File: config.mk
export PLATFORM = asap7
export DESIGN_NAME = pc_fetch_unit_flat
export DESIGN_NICKNAME = d
export VERILOG_FILES = /design/src/rtl/pc_fetch_unit_if.sv /design/src/rtl/pc_fetch_unit.sv /design/src/flat_wrapper.sv
export SDC_FILE = /design/constraint.sdc
export NUM_CORES = 1
export LEC_CHECK = 0
export BUFFER_PORTS_ARGS = -buffer_cell BUFx2_ASAP7_75t_R
export CORE_AREA = 2.5 2.5 27.1 27.3
export CORNER = BC
export DETAILED_ROUTE_END_ITERATION = 8
export DIE_AREA = 0 0 29.6 29.8
export PLACE_DENSITY = 0.75
export SLEW_MARGIN = 20
export SYNTH_ARGS = -nofsm -noshare
export SYNTH_HDL_FRONTEND = slang
export SYNTH_SLANG_ARGS = --single-unit
export TNS_END_PERCENT = 5
File: constraint.sdc
# times in ps, capacitances in fF
create_clock -name clk -period 680 [get_ports clk]
set_clock_uncertainty 5 [all_clocks]
set_input_delay 34 -clock clk [delete_from_list [all_inputs] [get_ports clk]]
set_output_delay 34 -clock clk [all_outputs]
set_load 2 [all_outputs]
File: src/rtl/pc_fetch_unit_if.sv
// Fetch-stage bundle: predictor answer in, fetch PC out, EX resolve in,
// predictor feedback and pipeline flush out.
interface pc_fetch_unit_if;
    logic        stall;
    logic        pred_taken;
    logic [31:0] pred_addr;
    logic [31:0] current_pc;
    logic        fetch_valid;
    logic        resolve_valid;
    logic        resolve_is_branch;
    logic        resolve_taken;
    logic [31:0] resolve_target;
    logic        feedback_enable;
    logic        feedback_branch_taken;
    logic [31:0] feedback_branch_addr;
    logic [31:0] feedback_current_pc;
    logic        flush;
    logic        queue_full;

    // Environment side: pipeline, predictor and EX stage.
    modport master (
        output stall, pred_taken, pred_addr,
        output resolve_valid, resolve_is_branch, resolve_taken, resolve_target,
        input  current_pc, fetch_valid,
        input  feedback_enable, feedback_branch_taken, feedback_branch_addr, feedback_current_pc,
        input  flush, queue_full
    );

    // Fetch unit side.
    modport slave (
        input  stall, pred_taken, pred_addr,
        input  resolve_valid, resolve_is_branch, resolve_taken, resolve_target,
        output current_pc, fetch_valid,
        output feedback_enable, feedback_branch_taken, feedback_branch_addr, feedback_current_pc,
        output flush, queue_full
    );
endinterface

File: src/rtl/pc_fetch_unit.sv
// PC register and fetch sequencing. Keeps an in-order queue of fetched PCs
// with their predictions, checks each against the EX resolve, redirects
// and flushes on a mispredict, and feeds resolved branches back to the
// predictor one cycle later.
module pc_fetch_unit #(
    parameter logic [31:0] RESET_PC = 32'h0000_0000,
    parameter int          QDEPTH   = 4
) (
    input  logic              clk,
    input  logic              reset,
    pc_fetch_unit_if.slave    bus
);
    localparam int PW = $clog2(QDEPTH);
    localparam int CW = PW + 1;
    localparam logic [CW-1:0] FULL_CNT = CW'(QDEPTH);
    localparam logic [31:0]   WORD_MASK = 32'hFFFF_FFFC;

    logic [31:0]   pc_q, pc_d;
    logic [CW-1:0] count_q, count_d;
    logic [PW-1:0] head_q, head_d, tail_q, tail_d;
    logic          flush_q;
    logic          fb_en_q, fb_taken_q;
    logic [31:0]   fb_addr_q, fb_pc_q;

    logic [31:0]   q_pc    [QDEPTH];
    logic          q_taken [QDEPTH];
    logic [31:0]   q_addr  [QDEPTH];

    logic          full;
    logic          resolve_fire;
    logic          mispredict;
    logic          fetch;
    logic [31:0]   head_pc_plus4;
    logic [31:0]   actual_next;
    logic [31:0]   predicted_next;
    logic [31:0]   pred_addr_m;
    logic [31:0]   target_m;

    // Resolve check against the head entry, fetch acceptance and next-state selection.
    always_comb begin
        full           = (count_q == FULL_CNT);
        resolve_fire   = bus.resolve_valid && (count_q != '0);
        pred_addr_m    = bus.pred_addr & WORD_MASK;
        target_m       = bus.resolve_target & WORD_MASK;
        head_pc_plus4  = q_pc[head_q] + 32'd4;
        actual_next    = (bus.resolve_is_branch && bus.resolve_taken) ? target_m : head_pc_plus4;
        predicted_next = q_taken[head_q] ? q_addr[head_q] : head_pc_plus4;
        mispredict     = resolve_fire && (actual_next != predicted_next);
        fetch          = !reset && !bus.stall && !full && !mispredict;

        pc_d    = pc_q;
        count_d = count_q;
        head_d  = head_q;
        tail_d  = tail_q;
        if (mispredict) begin
            // Redirect wins over stall; any same-cycle fetch is already suppressed.
            pc_d    = actual_next;
            count_d = '0;
            head_d  = '0;
            tail_d  = '0;
        end else begin
            if (fetch) begin
                pc_d   = bus.pred_taken ? pred_addr_m : pc_q + 32'd4;
                tail_d = tail_q + PW'(1);
            end
            if (resolve_fire) begin
                head_d = head_q + PW'(1);
            end
            count_d = count_q + CW'(fetch) - CW'(resolve_fire);
        end
    end

    // PC, queue pointers, flush pulse and predictor feedback registers.
    always_ff @(posedge clk or posedge reset) begin
        if (reset) begin
            pc_q       <= RESET_PC;
            count_q    <= '0;
            head_q     <= '0;
            tail_q     <= '0;
            flush_q    <= 1'b0;
            fb_en_q    <= 1'b0;
            fb_taken_q <= 1'b0;
            fb_addr_q  <= '0;
            fb_pc_q    <= '0;
        end else begin
            pc_q    <= pc_d;
            count_q <= count_d;
            head_q  <= head_d;
            tail_q  <= tail_d;
            flush_q <= mispredict;
            fb_en_q <= resolve_fire && bus.resolve_is_branch;
            if (resolve_fire && bus.resolve_is_branch) begin
                fb_taken_q <= bus.resolve_taken;
                fb_addr_q  <= target_m;
                fb_pc_q    <= q_pc[head_q];
            end
        end
    end

    // Queue payload; entries outside head..tail are don't-care, so no reset needed.
    always_ff @(posedge clk) begin
        if (fetch) begin
            q_pc[tail_q]    <= pc_q;
            q_taken[tail_q] <= bus.pred_taken;
            q_addr[tail_q]  <= pred_addr_m;
        end
    end

    assign bus.current_pc            = pc_q;
    assign bus.fetch_valid           = fetch;
    assign bus.queue_full            = full;
    assign bus.flush                 = flush_q;
    assign bus.feedback_enable       = fb_en_q;
    assign bus.feedback_branch_taken = fb_taken_q;
    assign bus.feedback_branch_addr  = fb_addr_q;
    assign bus.feedback_current_pc   = fb_pc_q;
endmodule

File: src/flat_wrapper.sv
// flat-port wrapper written by rule: the top's interface ports become plain ports
module pc_fetch_unit_flat 
#(
    parameter logic [31:0] RESET_PC = 32'h0000_0000,
    parameter int          QDEPTH   = 4
)
  (clk, reset, bus_stall, bus_pred_taken, bus_pred_addr, bus_resolve_valid, bus_resolve_is_branch, bus_resolve_taken, bus_resolve_target, bus_current_pc, bus_fetch_valid, bus_feedback_enable, bus_feedback_branch_taken, bus_feedback_branch_addr, bus_feedback_current_pc, bus_flush, bus_queue_full);
  pc_fetch_unit_if bus_i ();
  input  logic clk;
  input  logic reset;
  input wire logic [$bits(bus_i.stall)-1:0] bus_stall;
  input wire logic [$bits(bus_i.pred_taken)-1:0] bus_pred_taken;
  input wire logic [$bits(bus_i.pred_addr)-1:0] bus_pred_addr;
  input wire logic [$bits(bus_i.resolve_valid)-1:0] bus_resolve_valid;
  input wire logic [$bits(bus_i.resolve_is_branch)-1:0] bus_resolve_is_branch;
  input wire logic [$bits(bus_i.resolve_taken)-1:0] bus_resolve_taken;
  input wire logic [$bits(bus_i.resolve_target)-1:0] bus_resolve_target;
  output wire logic [$bits(bus_i.current_pc)-1:0] bus_current_pc;
  output wire logic [$bits(bus_i.fetch_valid)-1:0] bus_fetch_valid;
  output wire logic [$bits(bus_i.feedback_enable)-1:0] bus_feedback_enable;
  output wire logic [$bits(bus_i.feedback_branch_taken)-1:0] bus_feedback_branch_taken;
  output wire logic [$bits(bus_i.feedback_branch_addr)-1:0] bus_feedback_branch_addr;
  output wire logic [$bits(bus_i.feedback_current_pc)-1:0] bus_feedback_current_pc;
  output wire logic [$bits(bus_i.flush)-1:0] bus_flush;
  output wire logic [$bits(bus_i.queue_full)-1:0] bus_queue_full;
  assign bus_i.stall = bus_stall;
  assign bus_i.pred_taken = bus_pred_taken;
  assign bus_i.pred_addr = bus_pred_addr;
  assign bus_i.resolve_valid = bus_resolve_valid;
  assign bus_i.resolve_is_branch = bus_resolve_is_branch;
  assign bus_i.resolve_taken = bus_resolve_taken;
  assign bus_i.resolve_target = bus_resolve_target;
  assign bus_current_pc = bus_i.current_pc;
  assign bus_fetch_valid = bus_i.fetch_valid;
  assign bus_feedback_enable = bus_i.feedback_enable;
  assign bus_feedback_branch_taken = bus_i.feedback_branch_taken;
  assign bus_feedback_branch_addr = bus_i.feedback_branch_addr;
  assign bus_feedback_current_pc = bus_i.feedback_current_pc;
  assign bus_flush = bus_i.flush;
  assign bus_queue_full = bus_i.queue_full;
  pc_fetch_unit #(.RESET_PC(RESET_PC), .QDEPTH(QDEPTH)) u_core (.clk(clk), .reset(reset), .bus(bus_i));
endmodule
==> results_tabular.tex, run 1 <==
\begin{tabular}{lr}
\hline
Metric & Value \\
\hline
\multicolumn{2}{l}{\textbf{Run status}} \\
\quad Result of the run & complete, but fails checks \\
\quad Violations in the final reports & negative setup slack \\
\multicolumn{2}{l}{\textbf{Timing}} \\
\quad Worst slew margin relative to its limit & 0.1977 \\
\quad \# setup viols final & 18 \\
\quad Final critical path time including I/O delays and setup & 690.0 ps \\
\quad Tightest hold margin & 3.026 ps \\
\quad Setup repair after global routing missed its margin & no \\
\quad Final Slew Violations & 0 \\
\quad Slack of the critical path & -10.03 ps \\
\quad Final hold vios & 0 \\
\quad Ratio of final minimum period to clock period & 1.015 \\
\quad Maximum operating frequency & 1449 MHz \\
\quad Transition time of the tightest slew-check pin & 256.7 ps \\
\multicolumn{2}{l}{\textbf{Floorplanning}} \\
\quad Width of the die & 29.60 um \\
\quad Number of I/O pins & 172 \\
\quad Initial core utilization & 0.5444 \\
\quad Core ar. & 602.4 sq um \\
\quad Die Span Y & 29.80 um \\
\quad Cell row count & 91 \\
\quad Total Die Area & 882.1 sq um \\
\multicolumn{2}{l}{\textbf{Placement}} \\
\quad Number of input and output port buffers inserted & 165 \\
\quad Detailed placement HPWL & 6476 um \\
\quad Dpl cell area & 334.6 sq um \\
\quad RD Place Congestion & 0.6282 \\
\multicolumn{2}{l}{\textbf{Power}} \\
\quad Power Dens Cells & 13330 nW/um\^{}2 \\
\quad Sequential cell fraction of total power & 0.358 \\
\quad Power Internal & 2.985 mW \\
\quad Clock group share of total power & 0.130 \\
\quad Switching Share & 0.3753 \\
\quad Leakage power & 214.9 nW \\
\quad Highest ir drop seen on vdd & 3626 uV \\
\quad Net Switching & 1.793 mW \\
\quad Combinational cell fraction of total power & 0.512 \\
\multicolumn{2}{l}{\textbf{Clock tree}} \\
\quad Clock buffer depth & 3 \\
\quad Clock slew seen by the registers of the worst setup and hold paths & 22 ps \\
\quad TritonCTS buffer count & 20 \\
\quad TritonCTS clock tree & done \\
\quad Number of cells upsized or downsized after cts & 0 \\
\quad Clock sinks & 356 \\
\quad CTS H-tree depth & 1 \\
\quad Root cell of the clock tree & BUFx8\_ASAP7\_75t\_R \\
\quad Post-CTS Setup Repair Bufs & 0 \\
\quad Clock latency at the later pin of the worst-skew pair & 76 ps \\
\multicolumn{2}{l}{\textbf{Yosys}} \\
\quad Cell Area, Synth & 327.9 sq um \\
\quad Proportion of register bits with asynchronous set or reset after synthesis & 0.2921 \\
\quad Post-synthesis instance total & 2547 \\
\quad Unique masters post-synth & 52 \\
\quad Synth warn & 1 \\
\quad Proportion of synthesized chip area in sequential cells & 0.3443 \\
\quad Synthesized flop and latch total & 356 \\
\quad Average cell area after synthesis & 0.1287 sq um \\
\quad Most instantiated flip-flop cell in the synthesis netlist & DFFHQNx1\_ASAP7\_75t\_R \\
\multicolumn{2}{l}{\textbf{Drt}} \\
\quad Detailed-route vias per instance & 8.714 \\
\quad Number of iterations in the first detailed-routing pass & 4 \\
\quad Post-route ant nets & 0 \\
\quad Post-route DRC violation count & 0 \\
\quad Detailed Route WL & 9404 um \\
\quad Average detailed-routed wire length per instance & 3.100 um \\
\quad Via count & 26438 \\
\quad Number of design-rule violations left by the first detailed-router iteration & 709 \\
\multicolumn{2}{l}{\textbf{Worst setup path}} \\
\quad Arrival time of the worst setup path & 739 ps \\
\quad Critical path capture point type & flop \\
\quad Critical-path maximum fanout & 100 \\
\quad WS Path Type & flop to flop \\
\quad Required time worst endpoint & 729 ps \\
\quad CP startpoint kind & flop \\
\multicolumn{2}{l}{\textbf{GRT}} \\
\quad Number of global-route vias before repair & 23001 \\
\quad Total global routing overflow & 0 \\
\quad First-pass GRT wire length & 13690 um \\
\quad Largest net degree at the start of global routing & 101 \\
\quad Combined global-route utilization of all metal layers & 0.1223 \\
\multicolumn{2}{l}{\textbf{Layout}} \\
\quad Area added between synthesis and finish & 9.280\% \\
\quad Number of nets in the finished design & 2910 \\
\quad Final Cell Area & 358.3 sq um \\
\quad Fraction of layout cells with a size suffix above 1 & 0.3454 \\
\quad Inserted Diodes & 0 \\
\multicolumn{2}{l}{\textbf{Min path}} \\
\quad Min-Delay Path Class & input pin to flop \\
\multicolumn{2}{l}{\textbf{Run}} \\
\quad Maxcap violations & 0 \\
\hline
\end{tabular}
cell families after synthesis:
| family | after synthesis | synth area share |
|---|---|---|
| and+or+nand+nor | 803 | 0.2214 |
| xor gates and xnor gates | 44 | 0.02157 |
| DFF | 356 | 0.3443 |
| adders and majority gates | 1 | 0.0006225 |
| other | 2 | 0.0002668 |
| AOI/OAI and AO/OA | 835 | 0.3172 |
| buffers and inverters | 506 | 0.09458 |
cell type report:
class | instances | area (sq um)
well taps | 182 | 5.307
flip-flops and latches | 356 | 112.9
repair buffers | 410 | 31.24
inverters | 261 | 11.52
multi-input cells | 1683 | 183.9
tie cells | 106 | 4.636
clock inverters | 6 | 0.9769
fillers | 2974 | 244.0
clock buffers | 30 | 7.844
timing repair:
action | CTS | global route
setup endpoints to repair | 0 | 0
endpoints found under the hold margin | 158 | 1
hold buffers | 203 | 1
sequential cells by signal (all words and copies together) (netlist names), 2 cells and up:
| name | cells |
|---|---|
| u_core.head_q | 2 |
| u_core.count_q | 3 |
| u_core.bus.current_pc | 32 |
| u_core.q_pc | 128 |
| u_core.bus.feedback_current_pc | 32 |
| u_core.bus.feedback_branch_addr | 30 |
| u_core.q_taken | 4 |
| u_core.q_addr | 120 |
| u_core.tail_q | 2 |
Yosys cell counts (17+ instances only):
| cell type | count | area, sq um |
|---|---|---|
| DFFASRHQNx1_ASAP7_75t_R | 104 | 39.42 |
| AND4x1_ASAP7_75t_R | 34 | 3.470 |
| AO21x1_ASAP7_75t_R | 235 | 20.56 |
| NAND2x1_ASAP7_75t_R | 134 | 11.72 |
| BUFx2_ASAP7_75t_R | 191 | 13.92 |
| AO31x2_ASAP7_75t_R | 17 | 3.966 |
| XOR2x2_ASAP7_75t_R | 19 | 3.047 |
| DFFHQNx1_ASAP7_75t_R | 252 | 73.48 |
| AOI211x1_ASAP7_75t_R | 53 | 9.273 |
| AO211x2_ASAP7_75t_R | 59 | 13.76 |
| AND2x2_ASAP7_75t_R | 95 | 8.311 |
| NOR2x1_ASAP7_75t_R | 47 | 4.112 |
| INVx1_ASAP7_75t_R | 258 | 11.28 |
| OR4x1_ASAP7_75t_R | 31 | 3.164 |
| AOI21x1_ASAP7_75t_R | 156 | 18.20 |
| AND3x1_ASAP7_75t_R | 302 | 26.42 |
| AO22x1_ASAP7_75t_R | 17 | 2.231 |
| BUFx3_ASAP7_75t_R | 39 | 3.412 |
| OR3x1_ASAP7_75t_R | 55 | 4.811 |
| OA21x2_ASAP7_75t_R | 95 | 9.696 |
| OA211x2_ASAP7_75t_R | 93 | 10.85 |
| OAI21x1_ASAP7_75t_R | 26 | 3.033 |
| AO21x2_ASAP7_75t_R | 26 | 2.654 |
| XNOR2x2_ASAP7_75t_R | 24 | 3.849 |
| OR2x2_ASAP7_75t_R | 72 | 6.299 |
worst max-delay path, cell delays in order, from the launching register on:
cell and delay (ps):
DFFASRHQNx1_ASAP7_75t_R 53, BUFx6f_ASAP7_75t_R 28, NAND2x1_ASAP7_75t_R 33, OA211x2_ASAP7_75t_R 31, OA222x2_ASAP7_75t_R 35, AND2x2_ASAP7_75t_R 41, AND4x1_ASAP7_75t_R 47, XOR2x2_ASAP7_75t_R 30
AO221x1_ASAP7_75t_R 22, OR5x1_ASAP7_75t_R 32, OR5x1_ASAP7_75t_R 48, OR4x1_ASAP7_75t_R 38, BUFx3_ASAP7_75t_R 37, AND3x1_ASAP7_75t_R 38, AOI21x1_ASAP7_75t_R 10
routing by layer:
metal,vias up,global-route usage,wire length [um]
M1,9361,-,-
M2,14390,0.2809,3074
M3,2448,0.2382,4317
M4,237,0.04932,1653
M5,2,0.02971,355
M6,0,0,3
M7,-,0,0
power groups by stage:
stage	Clock [mW]	Sequential (mW)	Combinational, mW
floorplan	0	1.59	2.10
global placement	0	1.73	2.30
detailed placement	0	1.73	2.33
CTS	0.620	1.71	2.42
global route	0.642	1.73	2.53
finish	0.623	1.71	2.45
stage by stage:
step	util	total power, mW	cells	setup TNS, ps	worst slack, ps
after global routing	0.5949	4.899	3034	0	3.065
after floorplan	-	3.697	2651	0	153.9
after global placement	0.5556	4.030	2794	0	62.42
after CTS	0.5948	4.749	3033	0	50.87
final	0.5949	4.778	3034	-122.5	-10.03
after detailed placement	0.5556	4.063	2794	0	61.82
placed cells by master, fill, tap and decap left out, drive strengths merged, types with 55 or more instances in the layout:
cell / synthesis / final
BUF: 245 / 440
AND3: 302 / 302
INV: 261 / 265
AO21: 261 / 261
DFFHQN: 252 / 252
AOI21: 156 / 156
NAND2: 138 / 138
DFFASRHQN: 104 / 104
TIEHI: 1 / 104
AND2: 96 / 96
OA21: 95 / 95
OA211: 93 / 93
OR2: 72 / 72
AO211: 59 / 59
OR3: 55 / 55
worst paths after layout:
check | startpoint | to | slack, ps | cells past startpoint
worst max-delay path | u_core.head_q[0] | u_core.q_pc[1][15] | -10 | 14
worst min-delay path | bus_pred_addr[22] | u_core.q_addr[3][20] | 3 | 4
worst max register to register | u_core.head_q[0] | u_core.q_pc[1][15] | -10 | 14
worst min register to register | u_core.bus.feedback_current_pc[23] | u_core.bus.feedback_current_pc[23] | 36 | 1
max in group asynchronous | reset | u_core.bus.feedback_current_pc[4] | 540 | 3
min in group asynchronous | reset | u_core.bus.current_pc[0] | 4 | 2
(Power assumes the default switching activity.)
==> run 2: changes to the inputs <==
- CORE_AREA: 2.5 2.5 27.1 27.3 -> 2.5 2.5 35.2 35.4
- DIE_AREA: 0 0 29.6 29.8 -> 0 0 37.7 37.9
- PLACE_DENSITY: 0.75 -> unset
==> results_tabular.tex, run 2 (synthesis results as in run 1) <==
\begin{tabular}{lr}
\hline
Metric & Value \\
\hline
\multicolumn{2}{l}{\textbf{Timing}} \\
\quad Final Slew Violations & 0 \\
\quad \# setup viols final & 0 \\
\quad Slack of the critical path & 27.76 ps \\
\quad Setup TNS & 0 ps \\
\quad Transition time of the tightest slew-check pin & 269.3 ps \\
\quad Final critical path time including I/O delays and setup & 652.2 ps \\
\quad Worst slew margin relative to its limit & 0.1584 \\
\quad Setup repair after global routing missed its margin & no \\
\quad Final hold vios & 0 \\
\quad Maximum operating frequency & 1533 MHz \\
\quad Ratio of final minimum period to clock period & 0.9592 \\
\multicolumn{2}{l}{\textbf{Placement}} \\
\quad Number of input and output port buffers inserted & 165 \\
\quad RD Place Congestion & 0.6041 \\
\quad Detailed placement HPWL & 7189 um \\
\quad Pre-CTS setup slack & 83.90 ps \\
\multicolumn{2}{l}{\textbf{Clock tree}} \\
\quad Root cell of the clock tree & BUFx8\_ASAP7\_75t\_R \\
\quad Clock buffer depth & 3 \\
\quad TritonCTS clock tree & done \\
\quad Clock slew seen by the registers of the worst setup and hold paths & 14 ps \\
\quad Clock sinks & 356 \\
\quad TritonCTS buffer count & 21 \\
\quad Post-CTS Setup Repair Bufs & 0 \\
\quad Clock latency at the later pin of the worst-skew pair & 76 ps \\
\quad CTS H-tree depth & 1 \\
\multicolumn{2}{l}{\textbf{GRT}} \\
\quad Largest net degree at the start of global routing & 80 \\
\quad Number of global-route vias before repair & 21619 \\
\quad Total global routing overflow & 0 \\
\quad First-pass GRT wire length & 14480 um \\
\quad Combined global-route utilization of all metal layers & 0.08199 \\
\multicolumn{2}{l}{\textbf{Floorplanning}} \\
\quad Cell row count & 121 \\
\quad Number of I/O pins & 172 \\
\quad Initial core utilization & 0.3077 \\
\quad Width of the die & 37.70 um \\
\quad Total Die Area & 1429 sq um \\
\quad Core ar. & 1066 sq um \\
\quad Die Span Y & 37.90 um \\
\multicolumn{2}{l}{\textbf{Drt}} \\
\quad Detailed-route vias per instance & 8.132 \\
\quad Average detailed-routed wire length per instance & 3.244 um \\
\quad Post-route DRC violation count & 0 \\
\quad Detailed Route WL & 10260 um \\
\quad Post-route ant nets & 0 \\
\quad Number of design-rule violations left by the first detailed-router iteration & 594 \\
\quad Number of iterations in the first detailed-routing pass & 4 \\
\quad Via count & 25729 \\
\multicolumn{2}{l}{\textbf{Worst setup path}} \\
\quad Required time worst endpoint & 733 ps \\
\quad Critical-path maximum fanout & 67 \\
\quad Critical path capture point type & flop \\
\quad Arrival time of the worst setup path & 705 ps \\
\quad WS Path Type & flop to flop \\
\quad CP startpoint kind & flop \\
\multicolumn{2}{l}{\textbf{Layout}} \\
\quad Max reg flops & 128 \\
\quad Inserted Diodes & 0 \\
\quad Number of nets in the finished design & 2918 \\
\quad Most flop-heavy register & u\_core.q\_pc \\
\quad Highest-count cells in the layout ignoring fill and taps & BUFx2\_ASAP7\_75t\_R (367), AND3x1\_ASAP7\_75t\_R (302), INVx1\_ASAP7\_75t\_R (256) \\
\quad Most common library cell in the layout ignoring fill and taps & BUFx2\_ASAP7\_75t\_R \\
\quad Fraction of layout cells with a size suffix above 1 & 0.3485 \\
\quad Top Registers & u\_core.q\_pc: 128 flops, u\_core.q\_addr: 120 flops \\
\quad Area added between synthesis and finish & 11.25\% \\
\multicolumn{2}{l}{\textbf{Run status}} \\
\quad Result of the run & completed \\
\multicolumn{2}{l}{\textbf{Min path}} \\
\quad Min-Delay Path Class & input pin to flop \\
\multicolumn{2}{l}{\textbf{Run}} \\
\quad Maxcap violations & 0 \\
\multicolumn{2}{l}{\textbf{Power}} \\
\quad Leakage power & 220.3 nW \\
\quad Tot Pwr & 4.839 mW \\
\quad Highest ir drop seen on vdd & 5930 uV \\
\quad Power Dens Cells & 13260 nW/um\^{}2 \\
\hline
\end{tabular}
run 2: changes by cell type in the layout (fill, tap and decap cells not counted), moves of 2 or more:
cell | previous run | this run
BUFx2_ASAP7_75t_R | 371 | 367
BUFx16f_ASAP7_75t_R | 17 | 23
INVx2_ASAP7_75t_R | 5 | 3
OR3x1_ASAP7_75t_R | 55 | 52
BUFx6f_ASAP7_75t_R | 13 | 17
OR3x2_ASAP7_75t_R | 0 | 3
run 2: power breakdown:
group | switching (mW) | internal (mW) | total (mW)
clock network | 0.311 | 0.361 | 0.672
registers | 0.310 | 1.40 | 1.71
logic | 1.20 | 1.26 | 2.45
run 2: stage by stage:
stage          cell area (sq um)  instances  hold WS (ps)    util
2_1_floorplan              332.5       2651         32.58       -
3_3_place_gp               338.9       2920         34.66  0.3180
3_5_place_dp               338.9       2920         34.90  0.3180
4_1_cts                    363.2       3159        0.1308  0.3409
5_1_grt                    364.8       3164        0.8737  0.3424
6_report                   364.8       3164         2.020  0.3424
run 2: routing by layer:
metal | GRT usage | routed length, um
M7 | 0 | 0
M6 | 0 | 0
M5 | 0.01942 | 360
M4 | 0.02760 | 1244
M3 | 0.1591 | 4692
M2 | 0.1934 | 3965
run 2: final timing paths:
kind	from	endpoint	slack, ps	depth (start not counted)
max	u_core.head_q[0]	u_core.q_pc[1][12]	28	14
min	bus_pred_addr[11]	u_core.q_addr[1][9]	2	4
max reg2reg	u_core.head_q[0]	u_core.q_pc[1][12]	28	14
min reg2reg	u_core.bus.feedback_current_pc[23]	u_core.bus.feedback_current_pc[23]	35	1
max in group asynchronous	reset	u_core.bus.current_pc[13]	565	6
min in group asynchronous	reset	u_core.bus.feedback_branch_addr[20]	8	5
run 2: worst max-delay path: stages, from the launching register on:
cell                     delay (ps)
DFFASRHQNx1_ASAP7_75t_R          51
BUFx6f_ASAP7_75t_R               30
AND2x2_ASAP7_75t_R               36
AOI211x1_ASAP7_75t_R             18
OA222x2_ASAP7_75t_R              43
AND4x1_ASAP7_75t_R               48
AND4x1_ASAP7_75t_R               47
XOR2x2_ASAP7_75t_R               31
AO221x1_ASAP7_75t_R              22
OR5x1_ASAP7_75t_R                31
OR5x1_ASAP7_75t_R                46
OR4x1_ASAP7_75t_R                38
BUFx3_ASAP7_75t_R                33
AND3x1_ASAP7_75t_R               39
AOI21x1_ASAP7_75t_R              10
run 2: cell type report:
cell class | count | area (sq um)
flip-flops and latches | 356 | 112.9
clock buffers | 31 | 8.471
well taps | 303 | 8.835
tie cells | 106 | 4.636
repair buffers | 417 | 33.30
fillers | 5073 | 700.8
clock inverters | 7 | 1.196
multi-input cells | 1683 | 183.9
inverters | 261 | 11.52
run 2: what timing repair did:
| item | 4_1_cts | 5_1_grt |
|---|---|---|
| hold buffers | 201 | 0 |
| resized for setup | 0 | 0 |
| hold endpoints to repair | 183 | 0 |
| endpoints found under the setup margin | 0 | 0 |
==> run 3: changes to the inputs <==
- BUFFER_PORTS_ARGS: -buffer_cell BUFx2_ASAP7_75t_R -> -buffer_cell BUFx3_ASAP7_75t_R
- CORE_AREA: 2.5 2.5 35.2 35.4 -> 2.5 2.5 25.6 25.8
- DIE_AREA: 0 0 37.7 37.9 -> 0 0 28.1 28.3
- PLACE_DENSITY: unset -> 0.83
==> results_tabular.tex, run 3 (synthesis results as in run 1) <==
\begin{tabular}{lr}
\hline
Metric & Value \\
\hline
\multicolumn{2}{l}{\textbf{Floorplanning}} \\
\quad Cell row count & 85 \\
\quad Initial core utilization & 0.6196 \\
\quad Width of the die & 28.10 um \\
\quad Core ar. & 529.2 sq um \\
\quad Total Die Area & 795.2 sq um \\
\quad Number of I/O pins & 172 \\
\quad Die Span Y & 28.30 um \\
\multicolumn{2}{l}{\textbf{Timing}} \\
\quad Final hold vios & 0 \\
\quad Maximum operating frequency & 1563 MHz \\
\quad Setup repair after global routing missed its margin & no \\
\quad Ratio of final minimum period to clock period & 0.9410 \\
\quad Worst slew margin relative to its limit & 0.2591 \\
\quad Setup TNS & 0 ps \\
\quad Final critical path time including I/O delays and setup & 639.9 ps \\
\quad Final Slew Violations & 0 \\
\quad Transition time of the tightest slew-check pin & 237.1 ps \\
\quad \# setup viols final & 0 \\
\multicolumn{2}{l}{\textbf{Power}} \\
\quad Power Dens Cells & 13260 nW/um\^{}2 \\
\quad Leakage power & 218.5 nW \\
\quad Highest ir drop seen on vdd & 3579 uV \\
\multicolumn{2}{l}{\textbf{Drt}} \\
\quad Detailed-route vias per instance & 8.763 \\
\quad Via count & 26463 \\
\quad Detailed-routed wire length on M3 & 4350 um \\
\quad DRT M2 WL & 2851 um \\
\quad Number of iterations in the first detailed-routing pass & 4 \\
\quad Detailed Route WL & 9259 um \\
\quad Post-route ant nets & 0 \\
\quad Post-route DRC violation count & 0 \\
\quad Detail Route M4 WL & 1677 um \\
\quad Average detailed-routed wire length per instance & 3.066 um \\
\quad Number of design-rule violations left by the first detailed-router iteration & 670 \\
\multicolumn{2}{l}{\textbf{GRT}} \\
\quad Largest net degree at the start of global routing & 89 \\
\quad Total global routing overflow & 0 \\
\quad Number of global-route vias before repair & 23043 \\
\quad Combined global-route utilization of all metal layers & 0.1331 \\
\quad First-pass GRT wire length & 13530 um \\
\multicolumn{2}{l}{\textbf{Clock tree}} \\
\quad Cts-stage hold buffer count & 202 \\
\quad CTS H-tree depth & 1 \\
\quad Post-CTS Setup Repair Bufs & 0 \\
\quad Clock sinks & 356 \\
\quad Clock slew seen by the registers of the worst setup and hold paths & 21 ps \\
\quad Root cell of the clock tree & BUFx8\_ASAP7\_75t\_R \\
\quad Number of cells upsized or downsized after cts & 0 \\
\quad Clock buffer depth & 3 \\
\quad Clock latency at the later pin of the worst-skew pair & 74 ps \\
\quad TritonCTS clock tree & done \\
\quad TritonCTS buffer count & 19 \\
\multicolumn{2}{l}{\textbf{Layout}} \\
\quad Top Registers & u\_core.q\_pc: 128 flops, u\_core.q\_addr: 120 flops \\
\quad Fraction of layout cells with a size suffix above 1 & 0.3449 \\
\quad Most flop-heavy register & u\_core.q\_pc \\
\quad Area added between synthesis and finish & 9.635\% \\
\quad Most common library cell in the layout ignoring fill and taps & AND3x1\_ASAP7\_75t\_R \\
\quad Number of nets in the finished design & 2909 \\
\quad Max reg flops & 128 \\
\quad Inserted Diodes & 0 \\
\quad Highest-count cells in the layout ignoring fill and taps & AND3x1\_ASAP7\_75t\_R (302), INVx1\_ASAP7\_75t\_R (256), DFFHQNx1\_ASAP7\_75t\_R (252) \\
\quad Layout filler cell count & 2488 \\
\quad Utilization after layout & 0.6794 \\
\multicolumn{2}{l}{\textbf{Worst setup path}} \\
\quad Cell with the most instances on the worst path & OR4x1\_ASAP7\_75t\_R \\
\quad Cell type group with the largest total delay on the critical path & simple AND/OR/NAND/NOR gates \\
\quad Reg-to-reg critical path startpoint & u\_core.head\_q[0] \\
\quad Required time worst endpoint & 730 ps \\
\quad Critical path capture point type & flop \\
\quad Worst path max stage delay & 53 ps \\
\quad Cells traversed along the worst timing path & INVx3, BUFx3, AO211x2, AO222x2, OR4x1, OR4x2, AND3x1, OR4x1, OR5x1, OR5x1, OR4x1, BUFx3, BUFx16f, AND3x1, AOI21x1 \\
\quad Cell type of the slowest stage on the worst timing path & DFFASRHQNx1\_ASAP7\_75t\_R \\
\quad Worst setup path start & u\_core.head\_q[0] \\
\quad Arrival time of the worst setup path & 690 ps \\
\quad Critical-path maximum fanout & 48 \\
\quad Total buffers and inverters traversed by the critical path & 4 \\
\quad CP startpoint kind & flop \\
\quad WS Path Type & flop to flop \\
\multicolumn{2}{l}{\textbf{Placement}} \\
\quad Detailed placement HPWL & 6312 um \\
\quad Number of input and output port buffers inserted & 165 \\
\quad RD Place Congestion & 0.6584 \\
\multicolumn{2}{l}{\textbf{Min path}} \\
\quad Hold\_sp & bus\_pred\_addr[7] \\
\quad Min-Delay Path Class & input pin to flop \\
\multicolumn{2}{l}{\textbf{Run}} \\
\quad Maxcap violations & 0 \\
\multicolumn{2}{l}{\textbf{Run status}} \\
\quad Result of the run & completed \\
\hline
\end{tabular}
## run 3: metal layers
metal / part of all wire / GRT usage / vias up
M1: - / - / 9359
M7: 0.00076 / 0.001197 / -
M6: 0.0029 / 0.003053 / 4
M4: 0.18 / 0.05231 / 221
M3: 0.47 / 0.2664 / 2676
M2: 0.31 / 0.2953 / 14186
M5: 0.037 / 0.03096 / 17
## run 3: worst paths after layout
path | to | slack, ps | cells past startpoint
min in group asynchronous | u_core.bus.flush | 11 | 3
max reg2reg | u_core.q_pc[2][8] | 40 | 15
max | u_core.q_pc[2][8] | 40 | 15
min reg2reg | u_core.bus.feedback_current_pc[23] | 36 | 1
max in group asynchronous | u_core.bus.feedback_branch_addr[16] | 536 | 4
min | u_core.q_addr[2][5] | 2 | 4
## run 3: per-stage QoR
step | std cells | area, sq um | worst slack, ps | total power [mW] | hold WS (ps)
after global routing | 3020 | 359.5 | 40.88 | 4.882 | 0.5307
after detailed placement | 2782 | 336.7 | 72.53 | 4.104 | 35.63
after floorplan | 2651 | 332.5 | 153.9 | 3.697 | 32.58
after CTS | 3018 | 359.1 | 60.76 | 4.730 | 0.04625
final | 3020 | 359.5 | 40.09 | 4.767 | 1.862
after global placement | 2782 | 336.7 | 77.78 | 4.066 | 34.86
## run 3: area by class of cell
class,count,area (sq um),area share
multi-input combinational,1683,183.9,0.5115
clock buffer,24,6.211,0.01728
inverter,261,11.52,0.03204
tie,106,4.636,0.01290
sequential,356,112.9,0.3141
timing repair buffer,410,33.90,0.09429
tap,170,4.957,0.01379
clock inverter,10,1.473,0.004096
## run 3: worst min-delay path, cell delays in order
cell and delay (ps):
BUFx2_ASAP7_75t_R 11, BUFx3_ASAP7_75t_R 13, BUFx2_ASAP7_75t_R 16, AO21x1_ASAP7_75t_R 15
## run 3: report_power, final
| group | total, mW | internal [mW] | switching [mW] |
|---|---|---|---|
| Clock | 0.562 | 0.266 | 0.297 |
| Combinational | 2.49 | 1.30 | 1.20 |
| Sequential | 1.71 | 1.40 | 0.313 |
